==> src/rtl/core_sleep_unit_pkg.sv <==
`default_nettype none
// ---------------------------------------------------------------------------
// core_sleep_unit_pkg : state encoding and register offsets for sleep unit
// Revision: 1.0
// ---------------------------------------------------------------------------
package core_sleep_unit_pkg;

  typedef enum logic [1:0] {
    RUN       = 2'd0,
    WAIT_IDLE = 2'd1,
    SLEEP     = 2'd2,
    WAKE      = 2'd3
  } sleep_state_e;

  // Word index taken from PADDR[3:2]
  localparam logic [1:0] SLEEP_REG_CTRL       = 2'd0;
  localparam logic [1:0] SLEEP_REG_WAKE_MASK  = 2'd1;
  localparam logic [1:0] SLEEP_REG_WAKE_DELAY = 2'd2;
  localparam logic [1:0] SLEEP_REG_SLEEP_CNT  = 2'd3;

endpackage
`default_nettype wire

==> src/rtl/core_sleep_unit_if.sv <==
`default_nettype none
// ---------------------------------------------------------------------------
// core_sleep_unit_if : APB3 slave bus bundle for the sleep unit
// Revision: 1.0
// ---------------------------------------------------------------------------
interface core_sleep_unit_if #(
  parameter int APB_ADDR_WIDTH = 12
);
  logic [APB_ADDR_WIDTH-1:0] PADDR;
  logic [31:0]               PWDATA;
  logic                      PWRITE;
  logic                      PSEL;
  logic                      PENABLE;
  logic [31:0]               PRDATA;
  logic                      PREADY;
  logic                      PSLVERR;

  modport master (
    output PADDR, PWDATA, PWRITE, PSEL, PENABLE,
    input  PRDATA, PREADY, PSLVERR
  );

  modport slave (
    input  PADDR, PWDATA, PWRITE, PSEL, PENABLE,
    output PRDATA, PREADY, PSLVERR
  );
endinterface
`default_nettype wire

==> src/rtl/core_sleep_unit.sv <==
`default_nettype none
// ---------------------------------------------------------------------------
// core_sleep_unit : APB-controlled core sleep/wake sequencer with clock gating
// Revision: 1.0
// ---------------------------------------------------------------------------
module core_sleep_unit
  import core_sleep_unit_pkg::*;
#(
  parameter int APB_ADDR_WIDTH = 12
) (
  input  logic             HCLK,
  input  logic             HRESET,
  core_sleep_unit_if.slave apb,
  input  logic             irq_i,
  input  logic             event_i,
  input  logic             core_busy_i,
  output logic             core_clock_en_o,
  output logic             core_sleeping_o
);

  sleep_state_e r_state;
  sleep_state_e w_next;
  logic [1:0]   r_wake_mask;
  logic [7:0]   r_wake_delay;
  logic [31:0]  r_sleep_cnt;
  logic [7:0]   r_cnt;
  logic [7:0]   w_cnt_next;
  logic         w_cnt_inc;
  logic         r_clock_en;
  logic         r_sleeping;
  logic [31:0]  w_prdata;

  logic       w_access;
  logic       w_wr;
  logic [1:0] w_sel;
  logic       w_wake;

  assign w_access = apb.PSEL && apb.PENABLE;
  assign w_wr     = w_access && apb.PWRITE;
  assign w_sel    = apb.PADDR[3:2];
  assign w_wake   = |(r_wake_mask & {event_i, irq_i});

  always_comb begin
    w_next     = r_state;
    w_cnt_next = r_cnt;
    w_cnt_inc  = 1'b0;
    case (r_state)
      RUN: begin
        if (w_wr && (w_sel == SLEEP_REG_CTRL) && apb.PWDATA[0]) begin
          w_next = WAIT_IDLE;
        end
      end
      WAIT_IDLE: begin
        // A pending wake aborts the request even if the core is already idle
        if (w_wake) begin
          w_next = RUN;
        end else if (!core_busy_i) begin
          w_next    = SLEEP;
          w_cnt_inc = 1'b1;
        end
      end
      SLEEP: begin
        if (w_wake) begin
          w_next     = WAKE;
          w_cnt_next = r_wake_delay;
        end
      end
      WAKE: begin
        if (r_cnt == 8'd0) begin
          w_next = RUN;
        end else begin
          w_cnt_next = r_cnt - 8'd1;
        end
      end
      default: w_next = RUN;
    endcase
  end

  always_ff @(posedge HCLK or posedge HRESET) begin
    if (HRESET) begin
      r_state    <= RUN;
      r_cnt      <= 8'd0;
      r_clock_en <= 1'b1;
      r_sleeping <= 1'b0;
    end else begin
      r_state    <= w_next;
      r_cnt      <= w_cnt_next;
      r_clock_en <= (w_next != SLEEP);
      r_sleeping <= (w_next == SLEEP) || (w_next == WAKE);
    end
  end

  always_ff @(posedge HCLK or posedge HRESET) begin
    if (HRESET) begin
      r_wake_mask  <= 2'b11;
      r_wake_delay <= 8'd0;
      r_sleep_cnt  <= 32'd0;
    end else begin
      if (w_wr && (w_sel == SLEEP_REG_WAKE_MASK)) begin
        r_wake_mask <= apb.PWDATA[1:0];
      end
      if (w_wr && (w_sel == SLEEP_REG_WAKE_DELAY)) begin
        r_wake_delay <= apb.PWDATA[7:0];
      end
      if (w_cnt_inc) begin
        r_sleep_cnt <= r_sleep_cnt + 32'd1;
      end
    end
  end

  always_comb begin
    w_prdata = 32'd0;
    if (w_access) begin
      case (w_sel)
        SLEEP_REG_CTRL:       w_prdata = {30'd0, r_state};
        SLEEP_REG_WAKE_MASK:  w_prdata = {30'd0, r_wake_mask};
        SLEEP_REG_WAKE_DELAY: w_prdata = {24'd0, r_wake_delay};
        SLEEP_REG_SLEEP_CNT:  w_prdata = r_sleep_cnt;
        default:              w_prdata = 32'd0;
      endcase
    end
  end

  assign apb.PRDATA   = w_prdata;
  assign apb.PREADY   = 1'b1;
  assign apb.PSLVERR  = 1'b0;
  assign core_clock_en_o = r_clock_en;
  assign core_sleeping_o = r_sleeping;

endmodule
`default_nettype wire

==> src/flat_wrapper.sv <==
// flat-port wrapper written by rule: the top's interface ports become plain ports
module core_sleep_unit_flat import core_sleep_unit_pkg::*;
#(
  parameter int APB_ADDR_WIDTH = 12
)
  (HCLK, HRESET, irq_i, event_i, core_busy_i, core_clock_en_o, core_sleeping_o, apb_PADDR, apb_PWDATA, apb_PWRITE, apb_PSEL, apb_PENABLE, apb_PRDATA, apb_PREADY, apb_PSLVERR);
  core_sleep_unit_if #(.APB_ADDR_WIDTH(APB_ADDR_WIDTH)) apb_i ();
  input  logic HCLK;
  input  logic HRESET;
  input  logic irq_i;
  input  logic event_i;
  input  logic core_busy_i;
  output logic core_clock_en_o;
  output logic core_sleeping_o;
  input wire logic [$bits(apb_i.PADDR)-1:0] apb_PADDR;
  input wire logic [$bits(apb_i.PWDATA)-1:0] apb_PWDATA;
  input wire logic [$bits(apb_i.PWRITE)-1:0] apb_PWRITE;
  input wire logic [$bits(apb_i.PSEL)-1:0] apb_PSEL;
  input wire logic [$bits(apb_i.PENABLE)-1:0] apb_PENABLE;
  output wire logic [$bits(apb_i.PRDATA)-1:0] apb_PRDATA;
  output wire logic [$bits(apb_i.PREADY)-1:0] apb_PREADY;
  output wire logic [$bits(apb_i.PSLVERR)-1:0] apb_PSLVERR;
  assign apb_i.PADDR = apb_PADDR;
  assign apb_i.PWDATA = apb_PWDATA;
  assign apb_i.PWRITE = apb_PWRITE;
  assign apb_i.PSEL = apb_PSEL;
  assign apb_i.PENABLE = apb_PENABLE;
  assign apb_PRDATA = apb_i.PRDATA;
  assign apb_PREADY = apb_i.PREADY;
  assign apb_PSLVERR = apb_i.PSLVERR;
  core_sleep_unit #(.APB_ADDR_WIDTH(APB_ADDR_WIDTH)) u_core (.HCLK(HCLK), .HRESET(HRESET), .apb(apb_i), .irq_i(irq_i), .event_i(event_i), .core_busy_i(core_busy_i), .core_clock_en_o(core_clock_en_o), .core_sleeping_o(core_sleeping_o));
endmodule
==> config.mk <==
export PLATFORM = ihp-sg13g2
export DESIGN_NAME = core_sleep_unit_flat
export DESIGN_NICKNAME = d
export VERILOG_FILES = /design/src/rtl/core_sleep_unit_pkg.sv /design/src/rtl/core_sleep_unit_if.sv /design/src/rtl/core_sleep_unit.sv /design/src/flat_wrapper.sv
export SDC_FILE = /design/constraint.sdc
export NUM_CORES = 1
export LEC_CHECK = 0
export BUFFER_PORTS_ARGS = -buffer_cell sg13g2_buf_1
export CAP_MARGIN = 20
export CORE_MARGIN = 24
export CORE_UTILIZATION = 54
export CTS_CLUSTER_SIZE = 5
export DETAILED_ROUTE_END_ITERATION = 7
export HOLD_SLACK_MARGIN = 0.06
export PLACE_DENSITY_LB_ADDON = 0.15
export SLEW_MARGIN = 20
export SYNTH_ARGS = -nofsm -noshare
export SYNTH_HDL_FRONTEND = slang
export SYNTH_SLANG_ARGS = --single-unit
==> constraint.sdc <==
create_clock -name HCLK -period 3.5 [get_ports HCLK]
set_clock_uncertainty 0.05 [all_clocks]
set_input_delay 0.35 -clock HCLK [delete_from_list [all_inputs] [get_ports HCLK]]
set_output_delay 0.35 -clock HCLK [all_outputs]
set_load 0.005 [all_outputs]
==> ihp-sg13g2_excerpts/config.mk <==
# From ihp-sg13g2/config.mk (excerpt)
# A value set with ?= is a default, which the design's own settings replace.
export DONT_USE_CELLS += \
sg13g2_lgcp_1 \
sg13g2_sighold \
sg13g2_slgcp_1 \
sg13g2_dfrbp_2
export IO_PLACER_V ?= Metal2
export IO_PLACER_H ?= Metal3
export CORE_MARGIN ?= 17.5
export PLACE_DENSITY ?= 0.65
export MIN_ROUTING_LAYER    ?= Metal2
export MAX_ROUTING_LAYER    ?= Metal5
==> ihp-sg13g2_excerpts/tech.lef <==
# From ihp-sg13g2/lef/sg13g2_tech.lef (excerpt)
LAYER Metal1
  TYPE ROUTING ;
  DIRECTION HORIZONTAL ;
  PITCH 0.42 ;
  WIDTH 0.16 ;
END Metal1
LAYER Metal2
  TYPE ROUTING ;
  DIRECTION VERTICAL ;
  PITCH 0.48 ;
  WIDTH 0.20 ;
END Metal2
LAYER Metal3
  TYPE ROUTING ;
  DIRECTION HORIZONTAL ;
  PITCH 0.42 ;
  WIDTH 0.20 ;
END Metal3
LAYER Metal4
  TYPE ROUTING ;
  DIRECTION VERTICAL ;
  PITCH 0.48 ;
  WIDTH 0.20 ;
END Metal4
LAYER Metal5
  TYPE ROUTING ;
  DIRECTION HORIZONTAL ;
  PITCH 0.42 ;
  WIDTH 0.20 ;
END Metal5
# From ihp-sg13g2/lef/sg13g2_stdcell.lef (excerpt)
SITE CoreSite
  CLASS CORE ;
  SIZE 0.48 BY 3.78 ;
END CoreSite
==> ihp-sg13g2_excerpts/setRC.tcl <==
# From ihp-sg13g2/setRC.tcl (excerpt)
# kohm/um and pF/um, for estimates until the routed wires are extracted.
set_layer_rc -layer Metal2 -resistance 2.53519E-03 -capacitance 1.69121E-04
set_layer_rc -layer Metal3 -resistance 1.54329E-03 -capacitance 1.82832E-04
set_layer_rc -layer Metal4 -resistance 6.31424E-04 -capacitance 1.66454E-04
set_layer_rc -layer Metal5 -resistance 6.84051E-04 -capacitance 8.57431E-05
set_wire_rc -signal -resistance 2.07259E-03 -capacitance 1.73072E-04
set_wire_rc -clock -resistance 2.48603E-03 -capacitance 1.44812E-04
==> ihp-sg13g2_excerpts/cells.lib <==
/* An excerpt, not the whole library; the values are those that the flow read. Cells: for some kinds
   of gate, the type with the most total area after synthesis of the first run. It also covers part
   of the worst setup path after layout of the first run. Delay tables are given for some arcs of
   that path, cut to the rows and columns near its slews and loads. Further tables are examples,
   with their first few index points only. Other cells, attributes and tables are omitted. */
/* ihp-sg13g2/lib/sg13g2_stdcell_typ_1p20V_25C.lib */
library (sg13g2_stdcell_typ_1p20V_25C) {
  delay_model : table_lookup;
  capacitive_load_unit (1,pf);
  leakage_power_unit : "1pW";
  time_unit : "1ns";
  voltage_unit : "1V";
  nom_temperature : 25;
  nom_voltage : 1.2;
  operating_conditions (sg13g2_stdcell_typ_1p20V_25C) {
    process : 1;
    temperature : 25;
    voltage : 1.2;
  }
  power_lut_template (POWER_7x7ds1) {
    variable_1 : input_transition_time;
    variable_2 : total_output_net_capacitance;
  }
  lu_table_template (TIMING_DELAY_7x7ds1) {
    variable_1 : input_net_transition;
    variable_2 : total_output_net_capacitance;
  }
  power_lut_template (passive_POWER_7x1ds1) {
    variable_1 : input_transition_time;
  }
  cell (sg13g2_and2_1) {
    area : 9.072;
    cell_leakage_power : 137.61;
    pin (X) {
      direction : "output";
      function : "(A*B)";
      timing () {
        related_pin : "B";
        timing_sense : positive_unate;
        timing_type : combinational;
        cell_rise (TIMING_DELAY_7x7ds1) {
          index_1 ("0.0966, 0.174, 0.3294");
          index_2 ("0.001, 0.0234");
          values ( \
            "0.101782, 0.171414", \
            "0.12286, 0.19369", \
            "0.153264, 0.226618" \
          );
        }
      }
    }
    pin (A) {
      direction : "input";
      capacitance : 0.00254256;
      rise_capacitance : 0.00254437;
      fall_capacitance : 0.00254074;
    }
    pin (B) {
      direction : "input";
      capacitance : 0.00253612;
      rise_capacitance : 0.0025895;
      fall_capacitance : 0.00248274;
    }
  }
  cell (sg13g2_buf_1) {
    area : 7.2576;
    pin (X) {
      direction : "output";
      function : "A";
      timing () {
        related_pin : "A";
        timing_sense : positive_unate;
        timing_type : combinational;
        cell_rise (TIMING_DELAY_7x7ds1) {
          index_1 ("0.0186, 0.0966, 0.174, 0.3294");
          index_2 ("0.001, 0.0234, 0.039, 0.0648");
          values ( \
            "0.0497009, 0.115315, 0.158891, 0.230819", \
            "0.0829743, 0.149228, 0.192875, 0.26469", \
            "0.103788, 0.170779, 0.214343, 0.286279", \
            "0.132908, 0.202704, 0.246186, 0.317797" \
          );
        }
      }
    }
    pin (A) {
      direction : "input";
      capacitance : 0.00226339;
      rise_capacitance : 0.00229273;
      fall_capacitance : 0.00223405;
    }
  }
  cell (sg13g2_dfrbpq_1) {
    area : 48.9888;
    cell_leakage_power : 510.516;
    pin (Q) {
      direction : "output";
      function : "IQ";
    }
    pin (CLK) {
      direction : "input";
      capacitance : 0.00276968;
      rise_capacitance : 0.00296935;
      fall_capacitance : 0.00253673;
      internal_power () {
        rise_power (passive_POWER_7x1ds1) {
          index_1 ("0.0186, 0.0966");
          values ( \
            "0.0110468, 0.0106605" \
          );
        }
      }
    }
    pin (D) {
      direction : "input";
      capacitance : 0.00141962;
      rise_capacitance : 0.00140953;
      fall_capacitance : 0.00142972;
    }
    pin (RESET_B) {
      direction : "input";
      capacitance : 0.00508666;
      rise_capacitance : 0.00509659;
      fall_capacitance : 0.00507838;
    }
    ff (IQ,IQN) {
      clear : "RESET_B'";
      clocked_on : "CLK";
      next_state : "D";
    }
  }
  cell (sg13g2_nand2_1) {
    area : 7.2576;
    cell_leakage_power : 81.2456;
    pin (Y) {
      direction : "output";
      function : "!(A*B)";
    }
    pin (A) {
      direction : "input";
      capacitance : 0.00288593;
      rise_capacitance : 0.00292764;
      fall_capacitance : 0.00284422;
    }
    pin (B) {
      direction : "input";
      capacitance : 0.00297812;
      rise_capacitance : 0.00309603;
      fall_capacitance : 0.0028602;
    }
  }
  cell (sg13g2_nand3_1) {
    area : 9.072;
    pin (Y) {
      direction : "output";
      function : "!(A*B*C)";
      timing () {
        related_pin : "C";
        timing_sense : negative_unate;
        timing_type : combinational;
        cell_fall (TIMING_DELAY_7x7ds1) {
          index_1 ("0.0966, 0.174");
          index_2 ("0.001, 0.0234");
          values ( \
            "0.0828929, 0.223763", \
            "0.099889, 0.250183" \
          );
        }
      }
    }
    pin (A) {
      direction : "input";
      capacitance : 0.00287977;
      rise_capacitance : 0.00291574;
      fall_capacitance : 0.0028438;
    }
    pin (B) {
      direction : "input";
      capacitance : 0.00300949;
      rise_capacitance : 0.00311491;
      fall_capacitance : 0.00290407;
    }
    pin (C) {
      direction : "input";
      capacitance : 0.00297917;
      rise_capacitance : 0.00310025;
      fall_capacitance : 0.00285809;
    }
  }
  cell (sg13g2_nor2_1) {
    area : 7.2576;
    pin (Y) {
      direction : "output";
      function : "!(A+B)";
      timing () {
        related_pin : "B";
        timing_sense : negative_unate;
        timing_type : combinational;
        cell_rise (TIMING_DELAY_7x7ds1) {
          index_1 ("0.174, 0.3294, 0.6408");
          index_2 ("0.0234, 0.039");
          values ( \
            "0.236449, 0.327929", \
            "0.294866, 0.395804", \
            "0.382659, 0.507416" \
          );
        }
      }
    }
    pin (A) {
      direction : "input";
      capacitance : 0.00304068;
      rise_capacitance : 0.00301218;
      fall_capacitance : 0.00306918;
    }
    pin (B) {
      direction : "input";
      capacitance : 0.00291906;
      rise_capacitance : 0.00299277;
      fall_capacitance : 0.00284534;
    }
  }
  cell (sg13g2_o21ai_1) {
    area : 9.072;
    cell_leakage_power : 126.64;
    pin (Y) {
      direction : "output";
      function : "!((A1+A2)*B1)";
    }
    pin (A1) {
      direction : "input";
      capacitance : 0.00337155;
      rise_capacitance : 0.00346418;
      fall_capacitance : 0.00327892;
    }
    pin (A2) {
      direction : "input";
      capacitance : 0.0033406;
      rise_capacitance : 0.00352754;
      fall_capacitance : 0.00315366;
    }
    pin (B1) {
      direction : "input";
      capacitance : 0.00320963;
      rise_capacitance : 0.00329962;
      fall_capacitance : 0.00311964;
    }
  }
  cell (sg13g2_xnor2_1) {
    area : 14.5152;
    cell_leakage_power : 194.767;
    pin (Y) {
      direction : "output";
      function : "!(A^B)";
      internal_power () {
        related_pin : "B";
        rise_power (POWER_7x7ds1) {
          index_1 ("0.0186, 0.0966, 0.174");
          index_2 ("0.001, 0.0234, 0.039");
          values ( \
            "0.00795466, 0.0079216, 0.00774113", \
            "0.00761747, 0.00777512, 0.00773681", \
            "0.00762305, 0.00778906, 0.00773407" \
          );
        }
      }
    }
    pin (A) {
      direction : "input";
      capacitance : 0.00562179;
      rise_capacitance : 0.00565498;
      fall_capacitance : 0.0055886;
    }
    pin (B) {
      direction : "input";
      capacitance : 0.00508831;
      rise_capacitance : 0.00510961;
      fall_capacitance : 0.00506701;
    }
  }
}
[Use of the excerpt's cells after synthesis of the first run]
Instances and area
  dfrbpq_1: number 53, area 2596.4 um^2
  xnor2_1: number 22, area 319.3 um^2
  and2_1: number 28, area 254.0 um^2
  nand2_1: number 31, area 225.0 um^2
  o21ai_1: number 18, area 163.3 um^2
  nand3_1: number 15, area 136.1 um^2
  buf_1: number 12, area 87.1 um^2
  nor2_1: number 9, area 65.3 um^2
  types not in the excerpt (22): number 101, area 1163.0 um^2
  all cells: number 289, area 5009.5 um^2

[Cell delays on the worst setup path of the routed design of the first run]
Extracted parasitics: loads include the wires, and delays are computed at the effective capacitance, not at the whole load.
Start of the path
  kind: input -> output
  arrival at the input port: 0.3500 ns
Arcs
  buf_1: arc A to X, edge in and out rise to rise, wire delay to the input 0.0000 ns, input slew 0.0001 ns, fanout 4, load capacitance 0.0316 pF, cell delay 0.1297 ns, output arrival 0.4797 ns
  nand3_1: arc C to Y, edge in and out rise to fall, wire delay to the input 0.0003 ns, input slew 0.1342 ns, fanout 4, load capacitance 0.0195 pF, cell delay 0.2110 ns, output arrival 0.6910 ns
  nor2_1: arc B to Y, edge in and out fall to rise, wire delay to the input 0.0002 ns, input slew 0.1833 ns, fanout 7, load capacitance 0.0346 pF, cell delay 0.3053 ns, output arrival 0.9965 ns
  buf_1: arc A to X, edge in and out rise to rise, wire delay to the input 0.0012 ns, input slew 0.3032 ns, fanout 8, load capacitance 0.0380 pF, cell delay 0.2378 ns, output arrival 1.2356 ns
  and2_1: arc B to X, edge in and out rise to rise, wire delay to the input 0.0004 ns, input slew 0.1611 ns, fanout 1, load capacitance 0.0052 pF, cell delay 0.1326 ns, output arrival 1.3686 ns
  buf_1: arc A to X, edge in and out rise to rise, wire delay to the input 0.0000 ns, input slew 0.0370 ns, fanout 1, load capacitance 0.0080 pF, cell delay 0.0780 ns, output arrival 1.4467 ns
End of the path
  data arrival time: 1.4468 ns
  data required time: 3.1000 ns
  path slack: 1.6532 ns

==> metrics.cfg, run 1 <==
[synthesis]
yosysWarnings = 1
netlist_instances = 289
avgSynthCellArea_um2 = 17.3
syn_nets = 341
yosysSeqAreaShare_pct = 51.8
syn_area_um2 = 5010
ys.flop_type = dfrbpq_1
synth_cell_type_count = 30
yosys_register_bits = 53

[sta]
final_hold_viol_count = 0
fin_ws_ps = 1650
fin_tns_setup_ps = 0
period_minus_slack_ps = 1850
drv_slew = 0
min_period_over_period_pct = 52.8
worstMarginPinSlew_ps = 476
rsz0062_at_grt = false
drv_fanout = 0
setup_viol = 0
slew_headroom_pct = 81.0
fmax_ghz = 0.541

[critical_path]
reg2reg_from = u_core.r_sleep_cnt[0]
crit_chain = buf_1, nand3_1, nor2_1, buf_1, and2_1, buf_1
reg2reg_depth = 5
arrival_ps = 1450
crit_type = in2out
cp_max_fo = 8
crit_required_ps = 3100
crit_top_cell = buf_1
crit_path_end_kind = primary output
cp_slowest_stage_delay_ps = 310
setup.worst_path.start = apb_PADDR[3]
crit_path_start_kind = input port
cp_slowest_cell = nor2_1

[pwr]
switchingPower_mw = 0.323
internal-power_mw = 1.15
p_leak_nw = 226
power.density_nw_per_um2 = 267
comb_power_share_pct = 15.8
p_clk_share_pct = 15.2
seq_power_share_pct = 69.0
p_sw_share_pct = 21.9
vdd_ir_drop_max_uv = 2000

[status]
outcome = finished clean

[grt]
metal2_usage_pct = 13.8
use_metal4_pct = 0
grt_pass1_vias = 2260
grt_max_degree = 9
track_usage_pct = 5.88
grt_pass1_wl_um = 14000
overflow = 0
busiest_layer = Metal2
antenna_found_initial = 0
metal3_usage_pct = 10.1

[routing]
drtIter0Drc = 126
drt_first_pass_iters = 4
wl_per_cell_um = 24.8
wirelength_um = 8770
num_vias = 2107
post-route-drc-count = 0
viasPerCell = 5.95
postRouteAntennaNets = 0

[placement]
port_buffers = 51
place_area_um2 = 5380
gp_congestion = 0.546
dp_slack_ps = 1630
dp_hpwl_um = 6950

[final_layout]
final_area_um2 = 5520
fillerInstances = 439
utilization_pct = 63.4
multi_input_area_um2 = 2210
area_delta_synth_final_pct = 10.3
insertedDiodeCount = 0
drive_gt1_share_pct = 3.67
nNetsFinal = 405
regArea_um2 = 2600

[floorplanning]
rows = 24
die_w_um = 144
fp.dieH_um = 144
core_um2 = 8710
tap_cells = 0
dieArea_um2 = 20800
ioPinCount = 88
start_util_pct = 57.5

[cts]
cts-root-buf = buf_4
cts_buffer_depth = 2
clock_sinks = 53
cts_max_level = 3
cts_buffers = 9
cts.clk_slew.worst_paths_ps = 50
post-cts-setup-buffers = 0
cts_hold_buf = 0
cts-resized-gates = 0
cts_tree = built
insertion_delay_ps = 230

[hold_path]
min_path_type = in2reg
min_from = apb_PWDATA[1]
min_path_cells = 2

[run]
maxCapViolations = 0

Yosys cell counts, types with 4 or more instances:
cell | instances | area (µm²)
nand3_1 | 15 | 136
xor2_1 | 10 | 145
xnor2_1 | 22 | 319
nand2b_1 | 4 | 36.3
inv_1 | 14 | 76.2
nor2_1 | 9 | 65.3
dfrbpq_1 | 53 | 2600
and2_1 | 28 | 254
nor3_1 | 14 | 127
buf_1 | 12 | 87.1
nand4_1 | 9 | 98.0
a21oi_1 | 16 | 145
and3_1 | 6 | 76.2
mux2_1 | 8 | 145
nand2_1 | 31 | 225
o21ai_1 | 18 | 163
path summary, 6_finish.rpt:
| check | endpoint | slack [ps] |
|---|---|---|
| min in group asynchronous | u_core.r_wake_mask[1] | 430 |
| max in group asynchronous | u_core.r_sleep_cnt[19] | 2180 |
| setup / recovery | apb_PRDATA[24] | 1650 |
| hold / removal | u_core.r_wake_mask[1] | 230 |
| hold reg to reg | u_core.r_sleep_cnt[31] | 230 |
| setup reg to reg | u_core.r_sleep_cnt[28] | 1840 |
flip-flops by register name, summed over array words and instances, names as in the netlist:
name / cells
u_core.r_cnt: 8
u_core.core_clock_en_o: 1
u_core.r_state: 1
u_core.r_wake_mask: 2
u_core.core_sleeping_o: 1
u_core.r_wake_delay: 8
u_core.r_sleep_cnt: 32
cell families after synthesis:
kind of cell           after synthesis  share of synthesized area (%)
AO/OA/AOI/OAI                       37                           6.88
XOR/XNOR                            32                           9.27
buffers and inverters               27                           3.73
flip-flops                          53                           51.8
multiplexers                        10                           4.42
other                                2                          0.290
AND/OR/NAND/NOR                    128                           23.6
layout by cell type (no fill, tap or decap), drive strengths merged:
cell and instances:
nand3 15, nand2 31, xnor2 22, nand3b 1, nand4 9, inv 17, mux2 8, and2 28
dfrbpq 53, buf 75, a21o 2, a21oi 16, tielo 1, xor2 10, nor3 16, and4 2
o21ai 18, nor4 3, a22oi 1, and3 6, nor2b 3, nor2 9, tiehi 1, mux4 2
or4 1, nand2b 4
area by class of cell:
type	count	share of cell area, %
clock buffer	9	2.36
clock inverter	3	0.296
inverter	14	1.38
sequential	53	47.0
multi-input combinational	207	40.0
timing repair buffer	66	8.67
tie	2	0.263
critical path, delay by kind of cell:
family | cells | cell delay (ps)
simple gates | 3 | 650
buf+inv | 3 | 450
power groups by stage:
stage               sequential, mW  clock [mW]  combinational, mW
floorplan                     1.01           0              0.194
global placement              1.03           0              0.225
detailed placement            1.03           0              0.230
CTS                           1.02       0.231              0.231
global route                  1.02       0.255              0.263
finish                        1.02       0.224              0.232
metal layers:
metal | share of wire [%] | routed length, µm | vias to the layer above
Metal3 | 48 | 4230 | 28
Metal1 | - | - | 1145
Metal2 | 51 | 4440 | 934
Metal5 | 0 | 0 | -
Metal4 | 1.1 | 97 | 0
through the flow:
step / total power, mW / instances / hold slack (ps)
6_report: 1.47 / 354 / 227
5_1_grt: 1.54 / 354 / 221
4_1_cts: 1.48 / 354 / 222
3_5_place_dp: 1.26 / 342 / 223
3_3_place_gp: 1.25 / 342 / 218
2_1_floorplan: 1.20 / 289 / 209
Power figures use the tool's default switching activity.
==> inputs of run 2 (changes only) <==
--- a/config.mk
+++ b/config.mk
@@ -8,7 +8,7 @@
 export BUFFER_PORTS_ARGS = -buffer_cell sg13g2_buf_1
 export CAP_MARGIN = 20
 export CORE_MARGIN = 24
-export CORE_UTILIZATION = 54
+export CORE_UTILIZATION = 48
 export CTS_CLUSTER_SIZE = 5
 export DETAILED_ROUTE_END_ITERATION = 7
 export HOLD_SLACK_MARGIN = 0.06
==> constraint.sdc (replaced) <==
create_clock -name HCLK -period 1.6 [get_ports HCLK]
set_clock_uncertainty 0.05 [all_clocks]
set_input_delay 0.16 -clock HCLK [delete_from_list [all_inputs] [get_ports HCLK]]
set_output_delay 0.16 -clock HCLK [all_outputs]
set_load 0.005 [all_outputs]
==> metrics.cfg, run 2 (synthesis results as in run 1) <==
[placement]
gp_congestion = 0.499  ; was 0.546
place_inst = 357  ; was 342
port_buffers = 51  ; unchanged
dp_hpwl_um = 7090  ; was 6950 µm
place_area_um2 = 5510  ; was 5380 µm²

[sta]
rsz0062_at_grt = false  ; unchanged
setup_viol = 0  ; unchanged
worstMarginPinSlew_ps = 334  ; was 476 ps
fin_tns_setup_ps = 0  ; unchanged
min_period_over_period_pct = 90.2
fmax_ghz = 0.693
period_minus_slack_ps = 1440
drv_fanout = 0  ; unchanged
slew_headroom_pct = 86.7  ; was 81.0%
final_hold_viol_count = 0  ; unchanged
drv_slew = 0  ; unchanged

[routing]
highest_layer = Metal4  ; unchanged
drtIter0Drc = 123  ; was 126
num_vias = 2150  ; was 2107
wl_per_cell_um = 23.6  ; was 24.8 µm
viasPerCell = 5.69  ; was 5.95
drt_first_pass_iters = 4  ; unchanged
dr_wl_metal3_um = 4470  ; was 4230 µm
post-route-drc-count = 0  ; unchanged
wirelength_um = 8920  ; was 8770 µm
postRouteAntennaNets = 0  ; unchanged
wl_metal2_um = 4420  ; was 4440 µm
dr_wl_metal4_um = 28  ; was 97 µm

[floorplanning]
fp.dieH_um = 150  ; was 144 µm
dieArea_um2 = 22500  ; was 20800 µm²
start_util_pct = 50.1  ; was 57.5%
core_um2 = 10000  ; was 8710 µm²
tap_cells = 0  ; unchanged
rows = 26  ; was 24
ioPinCount = 88  ; unchanged
die_w_um = 150  ; was 144 µm

[status]
outcome = finished clean  ; unchanged

[final_layout]
insertedDiodeCount = 0  ; unchanged
final_area_um2 = 5800  ; was 5520 µm²
final_common_cell = buf_1  ; unchanged
finalNonFillerCells = 378  ; was 354
utilization_pct = 58.0  ; was 63.4%
largest_register_ffs = 32  ; unchanged
area_delta_synth_final_pct = 15.9  ; was 10.3%
nNetsFinal = 429  ; was 405
final_cell_mix = buf_1, dfrbpq_1, nand2_1  ; unchanged
fillerInstances = 554  ; was 439
regMostFlops = u_core.r_sleep_cnt  ; unchanged
largestRegisters = u_core.r_sleep_cnt x32, u_core.r_cnt x8, u_core.r_wake_delay x8  ; unchanged
drive_gt1_share_pct = 4.76  ; was 3.67%

[critical_path]
reg2reg_from = u_core.r_sleep_cnt[1]  ; was u_core.r_sleep_cnt[0]
crit_path_start_kind = flip-flop  ; was input port
r2r-end = u_core.r_sleep_cnt[27]  ; was u_core.r_sleep_cnt[28]
crit_type = reg2reg  ; was in2out
arrival_ps = 1500  ; was 1450 ps
cp_max_fo = 8  ; unchanged
crit_path_end_kind = flip-flop  ; was primary output
reg2reg_depth = 6  ; was 5
regToRegSetupSlack_ps = 160  ; was 1840 ps
crit_required_ps = 1660  ; was 3100 ps

[cts]
cts_max_level = 3  ; unchanged
cts-root-buf = buf_4  ; unchanged
insertion_delay_ps = 240  ; was 230 ps
clock_sinks = 53  ; unchanged
cts_buffer_depth = 2  ; unchanged
cts_tree = built  ; unchanged
cts_buffers = 9  ; unchanged
cts.clk_slew.worst_paths_ps = 50  ; about the same

[grt]
track_usage_pct = 5.70  ; was 5.88%
grt_pass1_wl_um = 14100  ; was 14000 µm
grt_pass1_vias = 2310  ; was 2260
antenna_found_initial = 0  ; unchanged
overflow = 0  ; unchanged
grt_max_degree = 9  ; unchanged

[pwr]
vdd_ir_drop_max_uv = 3880  ; was 2000 µV
p_leak_nw = 287  ; was 226 nW
power.density_nw_per_um2 = 563  ; was 267 nW/µm²

[run]
maxCapViolations = 0  ; unchanged

[hold_path]
min_path_type = in2async  ; was in2reg

run 2: how the worst max path moves through the flow:
stage               cells after the start             startpoint                     end  slack, ps
floorplan                               1                 HRESET  u_core.core_clock_en_o        250
global placement                        6  u_core.r_sleep_cnt[1]  u_core.r_sleep_cnt[28]        230
detailed placement                      6  u_core.r_sleep_cnt[1]  u_core.r_sleep_cnt[27]        190
CTS                                     6  u_core.r_sleep_cnt[1]  u_core.r_sleep_cnt[27]        170
global route                            6  u_core.r_sleep_cnt[1]  u_core.r_sleep_cnt[27]         50
finish                                  6  u_core.r_sleep_cnt[1]  u_core.r_sleep_cnt[27]        160
run 2: per-layer routing:
| layer | up-vias | global-route usage [%] |
|---|---|---|
| Metal1 | 1198 | - |
| Metal2 | 938 | 13.1 |
| Metal3 | 14 | 10.0 |
| Metal4 | 0 | 0 |
| Metal5 | - | 0 |
run 2: timing repair:
item,4_1_cts,5_1_grt
hold endpoints to repair,7,2
setup buffers,0,0
resized for setup,0,0
hold buffers,7,2
run 2: power by group:
part | switching [mW] | total, mW | internal [mW]
Clock | 0.286 | 0.500 | 0.213
Sequential | 0.124 | 2.20 | 2.07
Combinational | 0.314 | 0.570 | 0.256
run 2: through the flow:
stage	setup slack (ps)	hold slack, ps	total power, mW
3_3_place_gp	231	224	2.77
4_1_cts	167	60.3	3.28
2_1_floorplan	254	191	2.63
3_5_place_dp	187	228	2.78
6_report	157	158	3.27
5_1_grt	50.7	154	3.45
run 2: layout make-up:
type	instances	area [µm²]	share of cell area, %
clock inverters	3	16.3	0.281
clock buffers	9	131	2.25
multi-input cells	207	2210	38.1
flip-flops and latches	53	2600	44.7
repair buffers	90	758	13.1
inverters	14	76.2	1.31
tie cells	2	14.5	0.250
run 2: critical path: stages (launching register included):
cell and delay [ps]:
dfrbpq_1 250, nand4_1 280, nor2_1 150, nand4_1 130, buf_1 170, nor3_1 160, xor2_1 140
==> inputs of run 3 (changes only) <==
==> constraint.sdc (replaced) <==
create_clock -name HCLK -period 1.6 [get_ports HCLK]
set_clock_uncertainty 0.05 [all_clocks]
set_input_delay 0.16 -clock HCLK [delete_from_list [all_inputs] [get_ports HCLK]]
set_output_delay 0.16 -clock HCLK [all_outputs]
set_load 0.1 [all_outputs]
==> metrics.cfg, run 3 (synthesis results as in run 1) <==
[routing]
post-route-drc-count = 0  ; unchanged
viasPerCell = 5.67  ; was 5.69
drt_first_pass_iters = 4  ; unchanged
dr_wl_metal4_um = 169  ; was 28 µm
dr_wl_metal3_um = 4360  ; was 4470 µm
postRouteAntennaNets = 0  ; unchanged
num_vias = 2143  ; was 2150
drtIter0Drc = 191  ; was 123
wl_per_cell_um = 24.3  ; was 23.6 µm
wirelength_um = 9170  ; was 8920 µm
wl_metal2_um = 4640  ; was 4420 µm

[sta]
fin_tns_setup_ps = 0  ; unchanged
slew_headroom_pct = 83.3  ; was 86.7%
fmax_ghz = 0.689  ; was 0.693 GHz
final_hold_viol_count = 0  ; unchanged
drv_fanout = 0  ; unchanged
period_minus_slack_ps = 1450  ; was 1440 ps
worstMarginPinSlew_ps = 419  ; was 334 ps
min_period_over_period_pct = 90.7  ; was 90.2%
fin_ws_ps = 148  ; was 157 ps
rsz0062_at_grt = false  ; unchanged
setup_viol = 0  ; unchanged
drv_slew = 0  ; unchanged

[final_layout]
largestRegisters = u_core.r_sleep_cnt x32, u_core.r_cnt x8, u_core.r_wake_delay x8  ; unchanged
utilization_pct = 62.1  ; was 58.0%
final_common_cell = dfrbpq_1  ; was buf_1
nNetsFinal = 425  ; was 429
area_delta_synth_final_pct = 24.0  ; was 15.9%
largest_register_ffs = 32  ; unchanged
fillerInstances = 512  ; was 554
insertedDiodeCount = 0  ; unchanged
final_area_um2 = 6210  ; was 5800 µm²
final_cell_mix = dfrbpq_1, buf_1, nand2_1  ; was buf_1, dfrbpq_1, nand2_1
regMostFlops = u_core.r_sleep_cnt  ; unchanged
drive_gt1_share_pct = 13.8  ; was 4.76%

[critical_path]
arrival_ps = 1520  ; was 1500 ps
crit_type = in2reg  ; was reg2reg
crit_path_end_kind = flip-flop  ; unchanged
cp_max_fo = 6  ; was 8
crit_path_start_kind = input port  ; was flip-flop
crit_required_ps = 1670  ; was 1660 ps

[placement]
dp_slack_ps = 161  ; was 187 ps
port_buffers = 51  ; unchanged
gp_congestion = 0.483  ; was 0.499
dp_hpwl_um = 7310  ; was 7090 µm
place_area_um2 = 5890  ; was 5510 µm²

[cts]
cts.clk_slew.worst_paths_ps = 50  ; about the same
cts_buffers = 9  ; unchanged
cts-root-buf = buf_4  ; unchanged
cts_buffer_depth = 2  ; unchanged
insertion_delay_ps = 230  ; was 240 ps
clock_sinks = 53  ; unchanged
post-cts-setup-buffers = 0  ; unchanged
cts_max_level = 3  ; unchanged
cts_tree = built  ; unchanged

[grt]
grt_max_degree = 9  ; unchanged
track_usage_pct = 6.06  ; was 5.70%
overflow = 0  ; unchanged
antenna_found_initial = 0  ; unchanged
grt_pass1_wl_um = 15500  ; was 14100 µm
grt_pass1_vias = 2404  ; was 2310

[pwr]
power.density_nw_per_um2 = 554  ; was 563 nW/µm²
vdd_ir_drop_max_uv = 6490  ; was 3880 µV
p_leak_nw = 280  ; was 287 nW

[floorplanning]
start_util_pct = 50.1  ; unchanged
core_um2 = 10000  ; unchanged
rows = 26  ; unchanged
fp.dieH_um = 150  ; unchanged
ioPinCount = 88  ; unchanged
dieArea_um2 = 22500  ; unchanged
tap_cells = 0  ; unchanged
die_w_um = 150  ; unchanged

[hold_path]
min_path_type = in2async  ; unchanged

[run]
maxCapViolations = 0  ; unchanged

[status]
outcome = finished clean  ; unchanged

[run 3: final timing paths]
| kind | slack [ps] | to | depth (start not counted) | startpoint |
|---|---|---|---|---|
| worst max-delay path | 150 | u_core.r_sleep_cnt[31] | 7 | core_busy_i |
| worst min-delay path | 210 | u_core.core_sleeping_o | 2 | HRESET |
| worst max register to register | 160 | u_core.r_sleep_cnt[27] | 6 | u_core.r_sleep_cnt[1] |
| worst min register to register | 240 | u_core.r_sleep_cnt[31] | 1 | u_core.r_sleep_cnt[31] |
| max in group asynchronous | 900 | u_core.r_cnt[6] | 4 | HRESET |
| min in group HCLK | 230 | u_core.r_state[0] | 5 | apb_PWRITE |
[run 3: worst max-delay path, cell delays in order]
cell	delay (ps)
dlygate4sd3_1	360
buf_1	80
inv_1	40
nand4_1	210
nor4_2	350
nand4_1	190
xnor2_1	120
[run 3: timing repair]
item,4_1_cts,5_1_grt
hold buffers,6,3
setup endpoints to repair,0,2
gates resized for setup,0,0
hold endpoints to repair,6,3
[run 3: layer usage]
metal / vias to the layer above / part of all wire (%) / track usage [%]
Metal4: 0 / 1.8 / 0.145
Metal2: 923 / 51 / 14.5
Metal1: 1191 / - / -
Metal5: - / 0 / 0
Metal3: 29 / 48 / 10.1
[run 3: report_power, final]
group          internal (mW)  switching (mW)  total (mW)
sequential              2.08           0.129        2.20
clock                  0.241           0.287       0.528
combinational          0.265           0.443       0.708
[run 3: final cells by class]
cell class	instances	area, µm²	share of cell area [%]
clock buffer	13	160	2.57
clock inverter	3	16.3	0.263
inverter	14	76.2	1.23
multi-input combinational	207	2220	35.7
sequential	53	2600	41.8
tie	2	14.5	0.234
timing repair buffer	86	1130	18.2
[run 3: metrics by stage]
| step | total power [mW] | instances | hold WS (ps) |
|---|---|---|---|
| after global placement | 2.90 | 353 | 221 |
| after detailed placement | 2.92 | 353 | 226 |
| after global routing | 3.62 | 378 | 241 |
| after floorplan | 2.76 | 289 | 191 |
| after CTS | 3.45 | 375 | 64.2 |
| final | 3.44 | 378 | 213 |
